**config.mk**
```make
export PLATFORM = ihp-sg13g2
export DESIGN_NAME = muldiv_unit
export DESIGN_NICKNAME = d
export VERILOG_FILES = /design/src/rtl/muldiv_unit.sv
export SDC_FILE = /design/constraint.sdc
export NUM_CORES = 1
export LEC_CHECK = 0
export ABC_CLOCK_PERIOD_IN_PS = 2700
export BUFFER_PORTS_ARGS = -buffer_cell sg13g2_buf_2
export CAP_MARGIN = 15
export CORE_MARGIN = 22
export CORE_UTILIZATION = 45
export CTS_BUF_LIST = sg13g2_buf_8
export CTS_CLUSTER_DIAMETER = 120
export DETAILED_ROUTE_END_ITERATION = 7
export PLACE_DENSITY_LB_ADDON = 0.3
export SETUP_SLACK_MARGIN = 0.5
export SLEW_MARGIN = 20
export SYNTH_ARGS = -nofsm -noshare
export SYNTH_HDL_FRONTEND = slang
export SYNTH_SLANG_ARGS = --single-unit
```
**constraint.sdc**
```tcl
create_clock -name clk -period 2.7 [get_ports clk]
set_input_delay 0.135 -clock clk [delete_from_list [all_inputs] [get_ports clk]]
set_output_delay 0.135 -clock clk [all_outputs]
set_load 0.01 [all_outputs]
```
**src/rtl/muldiv_unit.sv**
```systemverilog
// Iterative MIPS multiply/divide unit with architectural HI/LO registers.
// Latency: start sampled at E0, HI/LO written at E(WIDTH+1), done pulses in the following cycle.
// Backpressure: busy holds off new starts and MTHI/MTLO writes; start while busy is dropped.
//
// Ports:
//   clk, reset      : single clock, synchronous active-high reset
//   start, op, a, b : launch MULT(00) / MULTU(01) / DIV(10) / DIVU(11) on rs=a, rt=b
//   hi_we, lo_we    : MTHI / MTLO strobes carrying wdata, honoured only while idle
//   busy, done      : busy in CALC/SIGN; done is a one-cycle pulse once HI/LO hold the result
//   hi, lo          : HI (mult upper / remainder), LO (mult lower / quotient)
module muldiv_unit #(
    parameter int WIDTH = 32
) (
    input  logic             clk,
    input  logic             reset,
    input  logic             start,
    input  logic [1:0]       op,
    input  logic [WIDTH-1:0] a,
    input  logic [WIDTH-1:0] b,
    input  logic             hi_we,
    input  logic             lo_we,
    input  logic [WIDTH-1:0] wdata,
    output logic             busy,
    output logic             done,
    output logic [WIDTH-1:0] hi,
    output logic [WIDTH-1:0] lo
);

    localparam int CW = $clog2(WIDTH);

    typedef enum logic [1:0] {
        S_IDLE,
        S_CALC,
        S_SIGN,
        S_DONE
    } state_t;

    state_t           state;
    logic [CW-1:0]    cnt;

    // Latched operation attributes
    logic             is_div;
    logic             is_signed;
    logic             neg_a;
    logic             neg_b;

    // Shared iteration registers.
    //   mult: {acc_hi, acc_lo} is the partial product; acc_lo starts as |b| and is
    //         consumed LSB first while product bits shift in from the top.
    //   div : acc_hi is the partial remainder, acc_lo starts as |a| and collects
    //         quotient bits from the bottom.
    //   opnd: |a| for mult (multiplicand), |b| for div (divisor); held through SIGN.
    logic [WIDTH-1:0] acc_hi;
    logic [WIDTH-1:0] acc_lo;
    logic [WIDTH-1:0] opnd;

    // Operand magnitudes at launch. Negating INT_MIN yields 2^(WIDTH-1), which is
    // exactly right when the result is read as unsigned.
    logic             in_signed;
    logic [WIDTH-1:0] a_mag;
    logic [WIDTH-1:0] b_mag;

    always_comb begin
        in_signed = ~op[0];
        a_mag     = (in_signed && a[WIDTH-1]) ? (~a + 1'b1) : a;
        b_mag     = (in_signed && b[WIDTH-1]) ? (~b + 1'b1) : b;
    end

    // One iteration step, evaluated every cycle and used only in CALC.
    logic [WIDTH:0]   mul_sum;
    logic [WIDTH:0]   div_shift;
    logic [WIDTH-1:0] div_sub;
    logic             div_ge;
    logic [WIDTH-1:0] step_hi;
    logic [WIDTH-1:0] step_lo;

    always_comb begin
        mul_sum   = {1'b0, acc_hi} + (acc_lo[0] ? {1'b0, opnd} : {(WIDTH+1){1'b0}});
        div_shift = {acc_hi, acc_lo[WIDTH-1]};
        div_ge    = (div_shift >= {1'b0, opnd});
        // The true difference is below the divisor, so it fits in WIDTH bits.
        div_sub   = div_shift[WIDTH-1:0] - opnd;
        step_hi   = acc_hi;
        step_lo   = acc_lo;
        if (is_div) begin
            step_hi = div_ge ? div_sub : div_shift[WIDTH-1:0];
            step_lo = {acc_lo[WIDTH-2:0], div_ge};
        end else begin
            step_hi = mul_sum[WIDTH:1];
            step_lo = {mul_sum[0], acc_lo[WIDTH-1:1]};
        end
    end

    // Sign correction applied in SIGN.
    logic [2*WIDTH-1:0] prod_raw;
    logic [2*WIDTH-1:0] prod_fix;
    logic [WIDTH-1:0]   quo_fix;
    logic [WIDTH-1:0]   rem_fix;
    logic               res_neg;

    always_comb begin
        res_neg  = is_signed && (neg_a ^ neg_b);
        prod_raw = {acc_hi, acc_lo};
        prod_fix = res_neg ? (~prod_raw + 1'b1) : prod_raw;
        // Divide by zero forces an all-ones quotient. The restoring loop already
        // leaves |a| as the remainder, and the dividend-sign fix-up turns it back into a.
        if (opnd == '0)
            quo_fix = '1;
        else
            quo_fix = res_neg ? (~acc_lo + 1'b1) : acc_lo;
        rem_fix  = (is_signed && neg_a) ? (~acc_hi + 1'b1) : acc_hi;
    end

    always_ff @(posedge clk) begin
        if (reset) begin
            state     <= S_IDLE;
            busy      <= 1'b0;
            done      <= 1'b0;
            hi        <= '0;
            lo        <= '0;
            cnt       <= '0;
            is_div    <= 1'b0;
            is_signed <= 1'b0;
            neg_a     <= 1'b0;
            neg_b     <= 1'b0;
            acc_hi    <= '0;
            acc_lo    <= '0;
            opnd      <= '0;
        end else begin
            case (state)
                S_IDLE, S_DONE: begin
                    done <= 1'b0;
                    // MTHI/MTLO land even on a launch edge; SIGN overwrites them later.
                    if (hi_we) hi <= wdata;
                    if (lo_we) lo <= wdata;
                    if (start) begin
                        state     <= S_CALC;
                        busy      <= 1'b1;
                        cnt       <= '0;
                        is_div    <= op[1];
                        is_signed <= in_signed;
                        neg_a     <= in_signed & a[WIDTH-1];
                        neg_b     <= in_signed & b[WIDTH-1];
                        acc_hi    <= '0;
                        if (op[1]) begin
                            acc_lo <= a_mag;
                            opnd   <= b_mag;
                        end else begin
                            acc_lo <= b_mag;
                            opnd   <= a_mag;
                        end
                    end else begin
                        state <= S_IDLE;
                    end
                end
                S_CALC: begin
                    acc_hi <= step_hi;
                    acc_lo <= step_lo;
                    cnt    <= cnt + 1'b1;
                    if (cnt == CW'(WIDTH-1))
                        state <= S_SIGN;
                end
                S_SIGN: begin
                    if (is_div) begin
                        hi <= rem_fix;
                        lo <= quo_fix;
                    end else begin
                        hi <= prod_fix[2*WIDTH-1:WIDTH];
                        lo <= prod_fix[WIDTH-1:0];
                    end
                    state <= S_DONE;
                    busy  <= 1'b0;
                    done  <= 1'b1;
                end
                default: begin
                    state <= S_IDLE;
                    busy  <= 1'b0;
                    done  <= 1'b0;
                end
            endcase
        end
    end

endmodule

```
# Word level (Yosys, flattened, before mapping)
# Cells that the tools add are included.
[word_totals] regBits=173
[classes] addsub=8 order_cmp=1 n_eq_ne=8 n_mux=30 bitwise=9 n_reduce_logical=14
[op_table] cell="2-to-1 mux 32 bit" n=17
[op_table] cell="one-hot mux 32 bit (2 select lines)" n=4
[op_table] cell="adder 32 x 1 -> 32 bit (second input constant)" n=4
[op_table] cell="inverter 32 bit" n=4
[op_table] cell="adder 64 x 1 -> 64 bit (second input constant)" n=1
[op_table] cell="2-to-1 mux 64 bit" n=1
[op_table] cell="inverter 64 bit" n=1
[op_table] cell="adder 32 x 32 -> 33 bit" n=1
[op_table] cell="greater-or-equal comparator 33 x 32 -> 1 bit" n=1
[op_table] cell="logical NOT 32 bit" n=1
[op_table] cell="subtractor 32 bit" n=1
[op_table] cell="one-hot mux 5 bit (2 select lines)" n=1
[op_table] cell="AND reduction 2 bit" n=5
[op_table] cell="inequality test 2 bit (second input constant)" n=4
[op_table] cell="one-hot mux 2 bit (3 select lines)" n=1
[op_table] cell="adder 5 x 1 -> 5 bit (second input constant)" n=1
[op_table] cell="== test 5 bit (second input constant)" n=1
[op_table] cell="2-to-1 mux 5 bit" n=1
[op_table] cell="== test 2 bit (second input constant)" n=2
[op_table] cell="logical AND 1 bit" n=4
[op_table] cell="one-hot mux 1 bit (2 select lines)" n=2
[op_table] cell="nonzero test 2 bit" n=2
[op_table] cell="bitwise AND 1 bit" n=2
[op_table] cell="== test 2 x 1 -> 1 bit (second input constant)" n=1
[op_table] cell="other kinds (6)" n=7

# Depth between registers and ports, before layout
# Gate-level depths: netlist (run 1).
[logic_depth] depth_word=6 ltp_mapped=25 mapped_depth_nobuf=17

# Worst setup path before layout (run 1)
# Ideal clock, no wire load.
[synth_timing] kind="register -> register" start="register acc_lo[1]" end="register hi[17]" arrival_time_ps=2842 setup_slack_ps=-280 path_stages_with_launch=25 path_cell_list="dfrbpq_1 > buf_8 > nor4_2 > and4_1 > buf_2 > nand4_1 > buf_4 > or4_1 > buf_4 > or4_1 > buf_4 > or4_1 > buf_4 > nand2b_2 > nor4_2 > nor2b_2 > nor3_2 > buf_8 > nor2_2 > buf_8 > nand4_1 > nor3_2 > a21oi_1 > xnor2_1 > a221oi_1"
[synth_via] elab_chain_len=5
[synth_lines] element="start, declared" line_no="54" rtl="logic [WIDTH-1:0] acc_lo;"
[synth_lines] element="start signal, assigned" line_no="146" rtl="acc_lo <= a_mag;"
[synth_lines] element="start signal, assigned" line_no="149" rtl="acc_lo <= b_mag;"
[synth_lines] element="start signal, assigned" line_no="158" rtl="acc_lo <= step_lo;"
[synth_lines] element="inverter 64 bit" line_no="104" rtl="prod_fix = res_neg ? (~prod_raw + 1'b1) : prod_raw;"
[synth_lines] element="adder 64 x 1 -> 64 bit" line_no="104"
[synth_lines] element="2-to-1 mux 64 bit" line_no="104"
[synth_lines] element="2-to-1 mux 32 bit" line_no="164" rtl="if (is_div) begin"
[synth_lines] element="one-hot mux 32 bit (2 select lines)" line_no="130" rtl="case (state)"
[synth_lines] element="end signal, assigned" line_no="134" rtl="if (hi_we) hi <= wdata;"
[synth_lines] element="end signal, assigned" line_no="165" rtl="hi <= rem_fix;"
[synth_lines] element="end signal, assigned" line_no="168" rtl="hi <= prod_fix[2*WIDTH-1:WIDTH];"
[synth_lines] element="end, declared" line_no="25" rtl="output logic [WIDTH-1:0] hi,"
# No other way between the ends.
# A chain may end at the register's enable or synchronous reset.

# Worst setup path in the final report (run 1)
[layout_timing] start="register acc_lo[1]" end="register lo[5]"
[layout_via] elab_chain_len=6 word_cells_on_any_way=9 cone_classes="add/sub: 2; mux: 5; bitwise: 2"
[layout_lines] element="inverter 32 bit" line_no="110" rtl="quo_fix = res_neg ? (~acc_lo + 1'b1) : acc_lo;"
[layout_lines] element="adder 32 x 1 -> 32 bit" line_no="110"
[layout_lines] element="2-to-1 mux 32 bit" line_no="110"
[layout_lines] element="2-to-1 mux 32 bit" line_no="107" rtl="if (opnd == '0)"
[layout_lines] element="2-to-1 mux 32 bit *" line_no="164"
[layout_lines] element="one-hot mux 32 bit (2 select lines) *" line_no="130"
[layout_lines] element="end signal, assigned" line_no="135" rtl="if (lo_we) lo <= wdata;"
[layout_lines] element="end signal, assigned" line_no="166" rtl="lo <= quo_fix;"
[layout_lines] element="end signal, assigned" line_no="169" rtl="lo <= prod_fix[WIDTH-1:0];"
[layout_lines] element="end, declared" line_no="26" rtl="output logic [WIDTH-1:0] lo"
# Mark *: on every way between the ends. The rest lies on a longest branch, timed or not.

==> metrics.txt, run 1 <==
status finished with violations; violated checks fanout limit, setup timing; vias per cell around 6.3; mapped cell area just over 0.03 mm^2; clock sink count 173; Max FO, Critical Path 3; Layout Nets about 3400; unrepaired setup endpoints after global routing true; Hold Path Cell Cnt 3; Filler Cells Inserted 3818; Critical R2R Launch acc_lo[1]$_SDFFE_PP0P_; synthesis-stage register bit count 173; wire length per cell 28.7 um; Seq/Total Area, Yosys between 20% and 30%; Detailed Routing Iterations Pass 1 5; CTS root buf buf_8; Layout area overhead 27.0%; Worst Setup SP acc_lo[1]$_SDFFE_PP0P_; Well Taps 0; Leak 1950 nW; grt ovf 0; vias in the first global route 19000; CP delay by family, top buffers and inverters; Worst Tran Pin Value 607 ps; worst reg-to-reg setup slack -470 ps; Crit path largest cell delay 200 ps; power per cell area 205 mW/mm^2; initial core utilization 45.7%; Routed Antenna Nets 0; Final Slew Violations 0; die area 0.0927 mm^2; diode count 0; CP Class flop to flop; Tcrit/Tclk final 117%; H-tree depth 5; vias 20500; Die W 305 um; fmax 0.316 GHz; Worst Reg-to-Reg Cells 37; overall power between 0.007 and 0.008 W; Slew HR 75.8%; Worst Hold Endpoint hi[30]$_SDFFE_PP0P_; fin crit period 3170 ps; Final Cell Area 0.0388 mm^2; TritonCTS Buffers 49; # DRC 0; pin count of the biggest net entering global routing 17; max_cap viols 0; worst-case clock buffer depth 3; warnings from Yosys 1; Reg-to-Reg End lo[5]$_SDFFE_PP0P_; CP Capture Type flop; average size of a mapped cell ~12 um^2; synth unique cells 38; IO Port Bufs 168; first-pass GRT wire length 136 mm; CTS tree done; Synth Instances 2484; share of layout cells above drive strength 1 17.1%; initial antenna violation count 0; Final Setup Violations between 40 and 50; Hold Vio Cnt, Final 0; Peak VDD IR ~4.6 mV; Post-Route Skew roughly 8.4 ps; Worst-Skew Late Latency 310 ps; CP max stage cell dfrbpq_1; CP Data Required Time 2900 ps; worst path bufs/invs 29; initial DRC count 1653; Detailed Route WL 93.8 mm; CTS clk-pin slew, worst paths 40 ps; Worst path most repeated cell buf_1; Placed Area about 0.034 mm^2; num rows 68; worst min-delay path class input port to flop; Die Ht 305 um; Critical Path Start Type flop; I/O pins 169; Tot GR Track Use 12.6%; worst hold start wdata[30]; Worst Path Arrival 3360 ps; setup ws final -467 ps; RePlAce Congestion 0.547; Final HPWL DP 73.0 mm; pins over their fanout limit 1; CORE AREA 0.0669 mm^2; most common flop cell mapped by yosys dfrbpq_1
==> report_power, final <==
part / total, W / switching, W / internal (W)
combinational: 0.00197 / 0.00112 / 0.000848
sequential: 0.00377 / 0.000113 / 0.00366
clock: 0.00223 / 0.000881 / 0.00135
==> timing repair <==
action | CTS | global route
pin swaps | 110 | 103
resized for setup | 135 | 128
hold buffers | 0 | 0
gates cloned | 0 | 0
endpoints found under the setup margin | 96 | 113
setup buffers | 169 | 74
==> sequential cells by signal (all words and copies together) (netlist names) <==
name	cells
acc_hi	32
acc_lo	32
busy	1
cnt	5
done	1
hi	32
is_div	1
is_signed	1
lo	32
neg_a	1
neg_b	1
opnd	32
state	2
==> per-layer routing <==
layer	vias up	GRT usage (%)	wire length, um
Metal3	1188	18.4	37700
Metal4	30	1.42	9690
Metal5	-	0.309	720
Metal2	9439	31.7	45700
Metal1	9862	-	-
==> worst min-delay path: cells and delay by family <==
kind / cells / cell delay (ps)
compound gates: 1 / 70
buf+inv: 2 / 100
==> layout by cell type (no fill, tap or decap), drive strengths merged, types with 26 or more instances in the layout <==
cell type | Yosys | final
buf | 315 | 920
nor2 | 345 | 345
a21oi | 304 | 304
nand2 | 231 | 231
o21ai | 217 | 217
tiehi | 1 | 173
dfrbpq | 173 | 173
xnor2 | 171 | 171
inv | 91 | 104
xor2 | 74 | 74
nor3 | 72 | 72
nand2b | 68 | 68
a22oi | 63 | 63
a221oi | 54 | 54
nor2b | 50 | 50
nand3 | 46 | 46
mux2 | 41 | 41
nor4 | 35 | 35
and2 | 28 | 28
nand4 | 26 | 26
==> cells by family after synthesis <==
family                 Yosys count  synth area share [%]
AND/OR/NAND/NOR                955                  26.4
AO/OA/AOI/OAI                  663                  21.3
buffers and inverters          406                  10.4
XOR/XNOR                       245                  11.6
flip-flops                     173                  27.8
multiplexers                    41                  2.44
other                            1                0.0238
==> per-stage QoR <==
step | hold slack [ps] | worst slack [ps] | instances | TNS [ps] | utilization [%]
detailed placement | 294 | -261 | 2969 | -7540 | 51.4
global placement | 290 | -141 | 2969 | -3030 | 51.4
CTS | 5.95 | -114 | 3200 | -2610 | 56.2
finish | 43.3 | -467 | 3274 | -11990 | 58.0
global route | 3.70 | -609 | 3274 | -24540 | 58.0
floorplan | 245 | -279 | 2656 | -2350 | -
==> synth_stat cells, types with 10 or more instances <==
cell / number / area share [%]
nor2_1: 344 / 8.2
a21oi_1: 303 / 9.0
nand2_1: 230 / 5.5
buf_1: 223 / 5.3
o21ai_1: 217 / 6.4
dfrbpq_1: 173 / 28
xnor2_1: 171 / 8.1
inv_1: 90 / 1.6
xor2_1: 74 / 3.5
nor3_1: 69 / 2.0
nand2b_1: 65 / 1.9
a22oi_1: 63 / 2.2
buf_2: 62 / 1.8
a221oi_1: 54 / 2.6
nor2b_1: 48 / 1.4
nand3_1: 46 / 1.4
mux2_1: 41 / 2.4
and2_1: 28 / 0.83
nand4_1: 26 / 0.93
a21o_1: 25 / 1.0
nor4_1: 25 / 0.89
buf_4: 22 / 1.0
or2_1: 15 / 0.45
nand3b_1: 11 / 0.46
and3_1: 10 / 0.42
nor4_2: 10 / 0.71
==> how the worst max path moves through the flow <==
| stage | end | slack [ps] | cells past startpoint |
|---|---|---|---|
| 2_1_floorplan | hi[17]$_SDFFE_PP0P_ | -280 | 24 |
| 3_3_place_gp | acc_hi[4]$_SDFFE_PP0P_ | -140 | 20 |
| 3_5_place_dp | acc_hi[31]$_SDFFE_PP0P_ | -260 | 21 |
| 4_1_cts | acc_hi[30]$_SDFFE_PP0P_ | -110 | 22 |
| 5_1_grt | lo[5]$_SDFFE_PP0P_ | -610 | 37 |
| 6_report | lo[5]$_SDFFE_PP0P_ | -470 | 37 |
==> cell type report <==
cell class	count	area, um^2	area share [%]
multi-input combinational	1904	19800	51.0
tie	173	1260	3.24
clock buffer	49	1160	2.98
timing repair buffer	871	7560	19.5
sequential	173	8490	21.9
inverter	91	497	1.28
clock inverter	13	70.8	0.182
Power figures use the tool's default switching activity.
==> run 2, diff against run 1 <==
--- a/config.mk
+++ b/config.mk
@@ -14,6 +14,7 @@
 export CTS_CLUSTER_DIAMETER = 120
 export DETAILED_ROUTE_END_ITERATION = 7
 export PLACE_DENSITY_LB_ADDON = 0.3
+export RECOVER_POWER = 50
 export SETUP_SLACK_MARGIN = 0.5
 export SLEW_MARGIN = 20
 export SYNTH_ARGS = -nofsm -noshare
==> metrics.txt, run 2 (synthesized netlist as in run 1, its figures left out) <==
vias per cell 6.26 (about the same); diode count 0 (unchanged); Filler Cells Inserted 3854 (+0.94%); H-tree depth 5 (unchanged); pins over their fanout limit 1 (unchanged); clock sink count 173 (unchanged); CTS root buf buf_8; fin util 57.8% (-0.18 points); Final Setup Violations 49 (unchanged); CTS clk-pin slew, worst paths 30 ps (about the same); Hold Vio Cnt, Final 0 (unchanged); grt ovf 0 (unchanged); Crit path largest cell delay 200 ps (about the same); final instance count without filler cells 3274 (unchanged); Well Taps 0 (unchanged); die area 0.0927 mm^2 (unchanged); Setup TNS -11450 ps (+538 ps); Detailed Route WL 93.7 mm (-0.14%); DP Worst Slack -261 ps (unchanged); Peak VDD IR 4.65 mV (+0.27%); Final HPWL DP 73.0 mm (unchanged); most frequent cells in the layout buf_1, nor2_1, a21oi_1; vias 20500 (-0.054%); pin count of the biggest net entering global routing 17 (unchanged); commonest non-fill, non-tap cell in the layout buf_1; CTS tree done; dpl cells 2969 (unchanged); initial DRC count 1715 (+3.8%); fin crit period 3160 ps (-10.2 ps); Routed Antenna Nets 0 (unchanged); # DRC 0 (unchanged); Hold Buf Count CTS 0 (unchanged); Layout Nets 3366 (unchanged); I/O pins 169 (unchanged); Final Slew Violations 0 (unchanged); CP delay by family, top buffers and inverters; Worst Path Arrival 3350 ps (about the same); initial core utilization 45.7% (unchanged); Max FO, Critical Path 3 (unchanged); Slew HR 75.8% (about the same); Worst Tran Pin Value 606 ps (-0.965 ps); Layout area overhead 26.6%; initial antenna violation count 0 (unchanged); worst min-delay path class input port to flop; worst path bufs/invs 29 (unchanged); violated checks fanout limit, setup timing; wire length per cell 28.6 um (-0.14%); Die W 305 um (unchanged); status finished with violations; Tcrit/Tclk final 117% (-0.38 points); Die Ht 305 um (unchanged); fmax 0.317 GHz (+0.32%); worst-case clock buffer depth 3 (unchanged); Tot GR Track Use 12.6% (unchanged); RePlAce Congestion 0.547 (unchanged); IO Port Bufs 168 (unchanged); max_cap viols 0 (unchanged); num rows 68 (unchanged); Final Cell Area 0.0387 mm^2 (-0.32%); Worst-Skew Late Latency 320 ps (about the same); unrepaired setup endpoints after global routing true; share of layout cells above drive strength 1 15.0% (-2.1 points); CP max stage cell dfrbpq_2; Placed Area 0.0344 mm^2 (unchanged); Worst path most repeated cell buf_1; vias in the first global route 19000 (unchanged); CP Capture Type flop; Leak 1950 nW (about the same); power per cell area 206 mW/mm^2 (+0.17%); setup ws final -456 ps (+10.2 ps); first-pass GRT wire length 136 mm (unchanged); TritonCTS Buffers 49 (unchanged); Post-Route Skew 9.21 ps (+0.797 ps); CP Data Required Time 2900 ps (about the same); Critical Path Start Type flop; CP Class flop to flop; Detailed Routing Iterations Pass 1 5 (unchanged); CORE AREA 0.0669 mm^2 (unchanged)
run 2: power by group:
| part | internal, W | total, W | switching [W] |
|---|---|---|---|
| logic | 0.000836 | 0.00195 | 0.00112 |
| registers | 0.00366 | 0.00377 | 0.000112 |
| clock network | 0.00135 | 0.00223 | 0.000884 |
| total | 0.00584 | 0.00796 | 0.00211 |
run 2: final cells by class:
type                       instances  area (um^2)  area share [%]
tie                              173         1260            3.25
timing repair buffer             871         7430            19.2
inverter                          91          497            1.29
multi-input combinational       1904        19800            51.1
clock buffer                      49         1160            2.99
clock inverter                    13         70.8           0.183
sequential                       173         8490            22.0
run 2: stage by stage:
stage	power (W)	hold slack (ps)
6_report	0.00796	37.0
5_1_grt	0.00823	3.70
4_1_cts	0.00779	5.95
3_5_place_dp	0.00544	294
3_3_place_gp	0.00541	290
2_1_floorplan	0.00490	245
run 2: worst paths after layout:
| kind | start | end | slack, ps | cells past startpoint |
|---|---|---|---|---|
| max | acc_lo[0]$_SDFFE_PP0P_ | lo[5]$_SDFFE_PP0P_ | -460 | 37 |
| min | wdata[30] | hi[30]$_SDFFE_PP0P_ | 40 | 3 |
| max reg2reg | acc_lo[0]$_SDFFE_PP0P_ | lo[5]$_SDFFE_PP0P_ | -460 | 37 |
| min reg2reg | lo[7]$_SDFFE_PP0P_ | lo[7]$_SDFFE_PP0P_ | 300 | 2 |
run 2: worst reg2reg max path: cells and delay by family (launching register included):
family,cells,stage delay (ps)
buf+inv,29,2050
xor+xnor,1,110
simple gates,4,360
flops,1,200
compound gates,3,330
run 2: metal layers:
metal / GRT usage, % / vias to the layer above / routed length (um)
Metal1: - / 9861 / -
Metal3: 18.4 / 1211 / 37700
Metal4: 1.42 / 30 / 9920
Metal5: 0.309 / - / 711
Metal2: 31.7 / 9406 / 45400
run 2: timing repair:
action / in CTS / in global routing
setup buffers: 169 / 74
setup endpoints to repair: 96 / 113
gates resized for setup: 135 / 128
cloned: 0 / 0
pin swaps: 110 / 103
==> run 3, diff against run 2 <==
--- a/config.mk
+++ b/config.mk
@@ -8,8 +8,10 @@
 export ABC_CLOCK_PERIOD_IN_PS = 2700
 export BUFFER_PORTS_ARGS = -buffer_cell sg13g2_buf_2
 export CAP_MARGIN = 15
+export CELL_PAD_IN_SITES_DETAIL_PLACEMENT = 1
+export CELL_PAD_IN_SITES_GLOBAL_PLACEMENT = 1
 export CORE_MARGIN = 22
-export CORE_UTILIZATION = 45
+export CORE_UTILIZATION = 43
 export CTS_BUF_LIST = sg13g2_buf_8
 export CTS_CLUSTER_DIAMETER = 120
 export DETAILED_ROUTE_END_ITERATION = 7
==> metrics.txt, run 3 (synthesized netlist as in run 1, its figures left out) <==
Critical Path Start Type flop; Metal3 Use GR 20.3% (+2.0 points); Int Power 0.00594 W (+1.6%); initial DRC count 2154 (+26%); Critical R2R Launch opnd[1]$_SDFFE_PP0P_; CP Data Required Time 2890 ps (about the same); diode count 0 (unchanged); # DRC 0 (unchanged); Combinational Power Share 27.2% (+2.7 points); TritonCTS Buffers 49 (unchanged); DP Worst Slack -412 ps (-151 ps); sw frac 28.2% (+1.7 points); Worst Tran Pin Value 565 ps (-41.1 ps); share of layout cells above drive strength 1 19.0% (+4.0 points); Routed Antenna Nets 0 (unchanged); Final HPWL DP 81.8 mm (+12%); Hold Vio Cnt, Final 0 (unchanged); global routing usage on Metal4 2.43% (+1.0 points); max_cap viols 0 (unchanged); Tot GR Track Use 14.5% (+1.9 points); Layout Nets 3452 (+2.6%); commonest non-fill, non-tap cell in the layout buf_1; Final Slew Violations 0 (unchanged); Crit path largest cell delay 200 ps (about the same); worst reg-to-reg setup slack -580 ps (-130 ps); IO Port Bufs 168 (unchanged); Tcrit/Tclk final 122% (+4.7 points); clock share of power 27.3% (-0.7 points); vias 22500 (+9.7%); CORE AREA 0.0705 mm^2 (+5.4%); Die Ht 310 um (+2.0%); status finished with violations; Final Setup Violations 80 (+63%); worst-case clock buffer depth 3 (unchanged); Peak VDD IR 8.61 mV (+85%); RePlAce Congestion 0.553 (+1.1%); dpl cells 2984 (+0.51%); H-tree depth 5 (unchanged); Hold Path Cell Cnt 3 (unchanged); Leak 1720 nW (-12%); Seq pwr share 45.5% (-1.9 points); Worst Hold Endpoint hi[13]$_SDFFE_PP0P_; pins over their fanout limit 1 (unchanged); Worst-Skew Late Latency 330 ps (about the same); worst min-delay path class input port to flop; CP Class flop to flop; CP Capture Type flop; Register Area 0.00849 mm^2 (about the same); violated checks fanout limit, setup timing; power per cell area 206 mW/mm^2 (about the same); most frequent cells in the layout buf_1, nor2_1, buf_2; fin crit period 3280 ps (+126 ps); Worst Reg-to-Reg Cells 39 (+5.4%); global route hottest layer Metal2; worst hold start wdata[13]; grt ovf 0 (unchanged); wire length per cell 35.3 um (+23%); fin util 57.0% (-0.81 points); CTS tree done; Worst path most repeated cell buf_1; I/O pins 169 (unchanged); Slew HR 77.5% (+1.6 points); multi-input logic area 0.0201 mm^2 (+1.8%); Post-Route Skew 16.0 ps (+6.79 ps); CP max stage cell dfrbpq_2; initial core utilization 43.3% (-2.3 points); Max FO, Critical Path 3 (unchanged); CTS clk-pin slew, worst paths 30 ps (about the same); unrepaired setup endpoints after global routing true; Filler Cells Inserted 5320 (+38%); switching pwr 0.00233 W (+11%); Layout area overhead 31.6%; first-pass GRT wire length 162 mm (+19%); vias in the first global route 21000 (+11%); fmax 0.305 GHz (-3.8%); Worst Path Arrival 3480 ps (+130 ps); Die W 310 um (+2.0%); Well Taps 0 (unchanged); Detailed Routing Iterations Pass 1 6 (+1); num rows 70 (+2.9%); Reg-to-Reg End acc_hi[2]$_SDFFE_PP0P_; setup ws final -582 ps (-126 ps); clock sink count 173 (unchanged); grt Metal2 use 37.4% (+5.7 points); final instance count without filler cells 3360 (+2.6%); vias per cell 6.70 (+6.9%); CTS root buf buf_8; pin count of the biggest net entering global routing 17 (unchanged); initial antenna violation count 0 (unchanged); Detailed Route WL 119 mm (+27%); die area 0.0964 mm^2 (+4.0%)
[run 3: cell types whose count changed in the layout (fill, tap and decap cells not counted), sizes merged]
cell and change:
buf +84, dlygate4sd3 +2
[run 3: power groups by stage]
stage | combinational [W] | sequential, W | clock [W]
after global placement | 0.00166 | 0.00378 | 0
final | 0.00225 | 0.00376 | 0.00226
after global routing | 0.00239 | 0.00377 | 0.00236
after floorplan | 0.00117 | 0.00373 | 0
after CTS | 0.00195 | 0.00375 | 0.00223
after detailed placement | 0.00171 | 0.00378 | 0
[run 3: layout make-up]
type,instances,area share [%]
Multi-Input combinational cell,1904,50.1
Tie cell,173,3.12
Timing Repair Buffer,957,21.4
Sequential cell,173,21.1
Clock inverter,13,0.176
Inverter,91,1.24
Clock buffer,49,2.88
[run 3: worst max path at each step]
stage / startpoint / end / slack [ps] / depth (start not counted)
CTS: acc_lo[3]$_SDFFE_PP0P_ / hi[17]$_SDFFE_PP0P_ / -220 / 18
global placement: acc_lo[0]$_SDFFE_PP0P_ / acc_hi[30]$_SDFFE_PP0P_ / -250 / 20
global route: acc_lo[1]$_SDFFE_PP0P_ / lo[6]$_SDFFE_PP0P_ / -690 / 38
finish: opnd[1]$_SDFFE_PP0P_ / acc_hi[2]$_SDFFE_PP0P_ / -580 / 39
floorplan: acc_lo[1]$_SDFFE_PP0P_ / hi[17]$_SDFFE_PP0P_ / -280 / 24
detailed placement: opnd[5]$_SDFFE_PP0P_ / acc_hi[29]$_SDFFE_PP0P_ / -410 / 19
[run 3: timing repair]
item / in CTS / in global routing
pin swaps: 146 / 150
setup buffers: 231 / 81
hold endpoints to repair: 2 / 0
gates resized for setup: 189 / 270
endpoints found under the setup margin: 105 / 141
hold buffers: 2 / 0
[run 3: critical path: cells and delay by family (launching register included)]
family | cells | cell delay, ps
flops | 1 | 200
simple gates | 3 | 230
compound gates | 2 | 130
buf+inv | 32 | 2390
xor+xnor | 2 | 200
[run 3: metal layers]
metal / vias up / routed length, um
Metal1: 10000 / -
Metal2: 10800 / 58300
Metal3: 1640 / 45400
Metal4: 50 / 14600
Metal5: - / 305
[run 3: through the flow]
step	instance area [um^2]	power, W	TNS (ps)	hold WS, ps
after global routing	40200	0.00853	-31900	25.4
after detailed placement	34400	0.00549	-11750	290
after floorplan	32100	0.00490	-2350	245
after global placement	34400	0.00543	-7240	287
final	40200	0.00827	-21290	55.0
after CTS	38400	0.00793	-5670	10.8
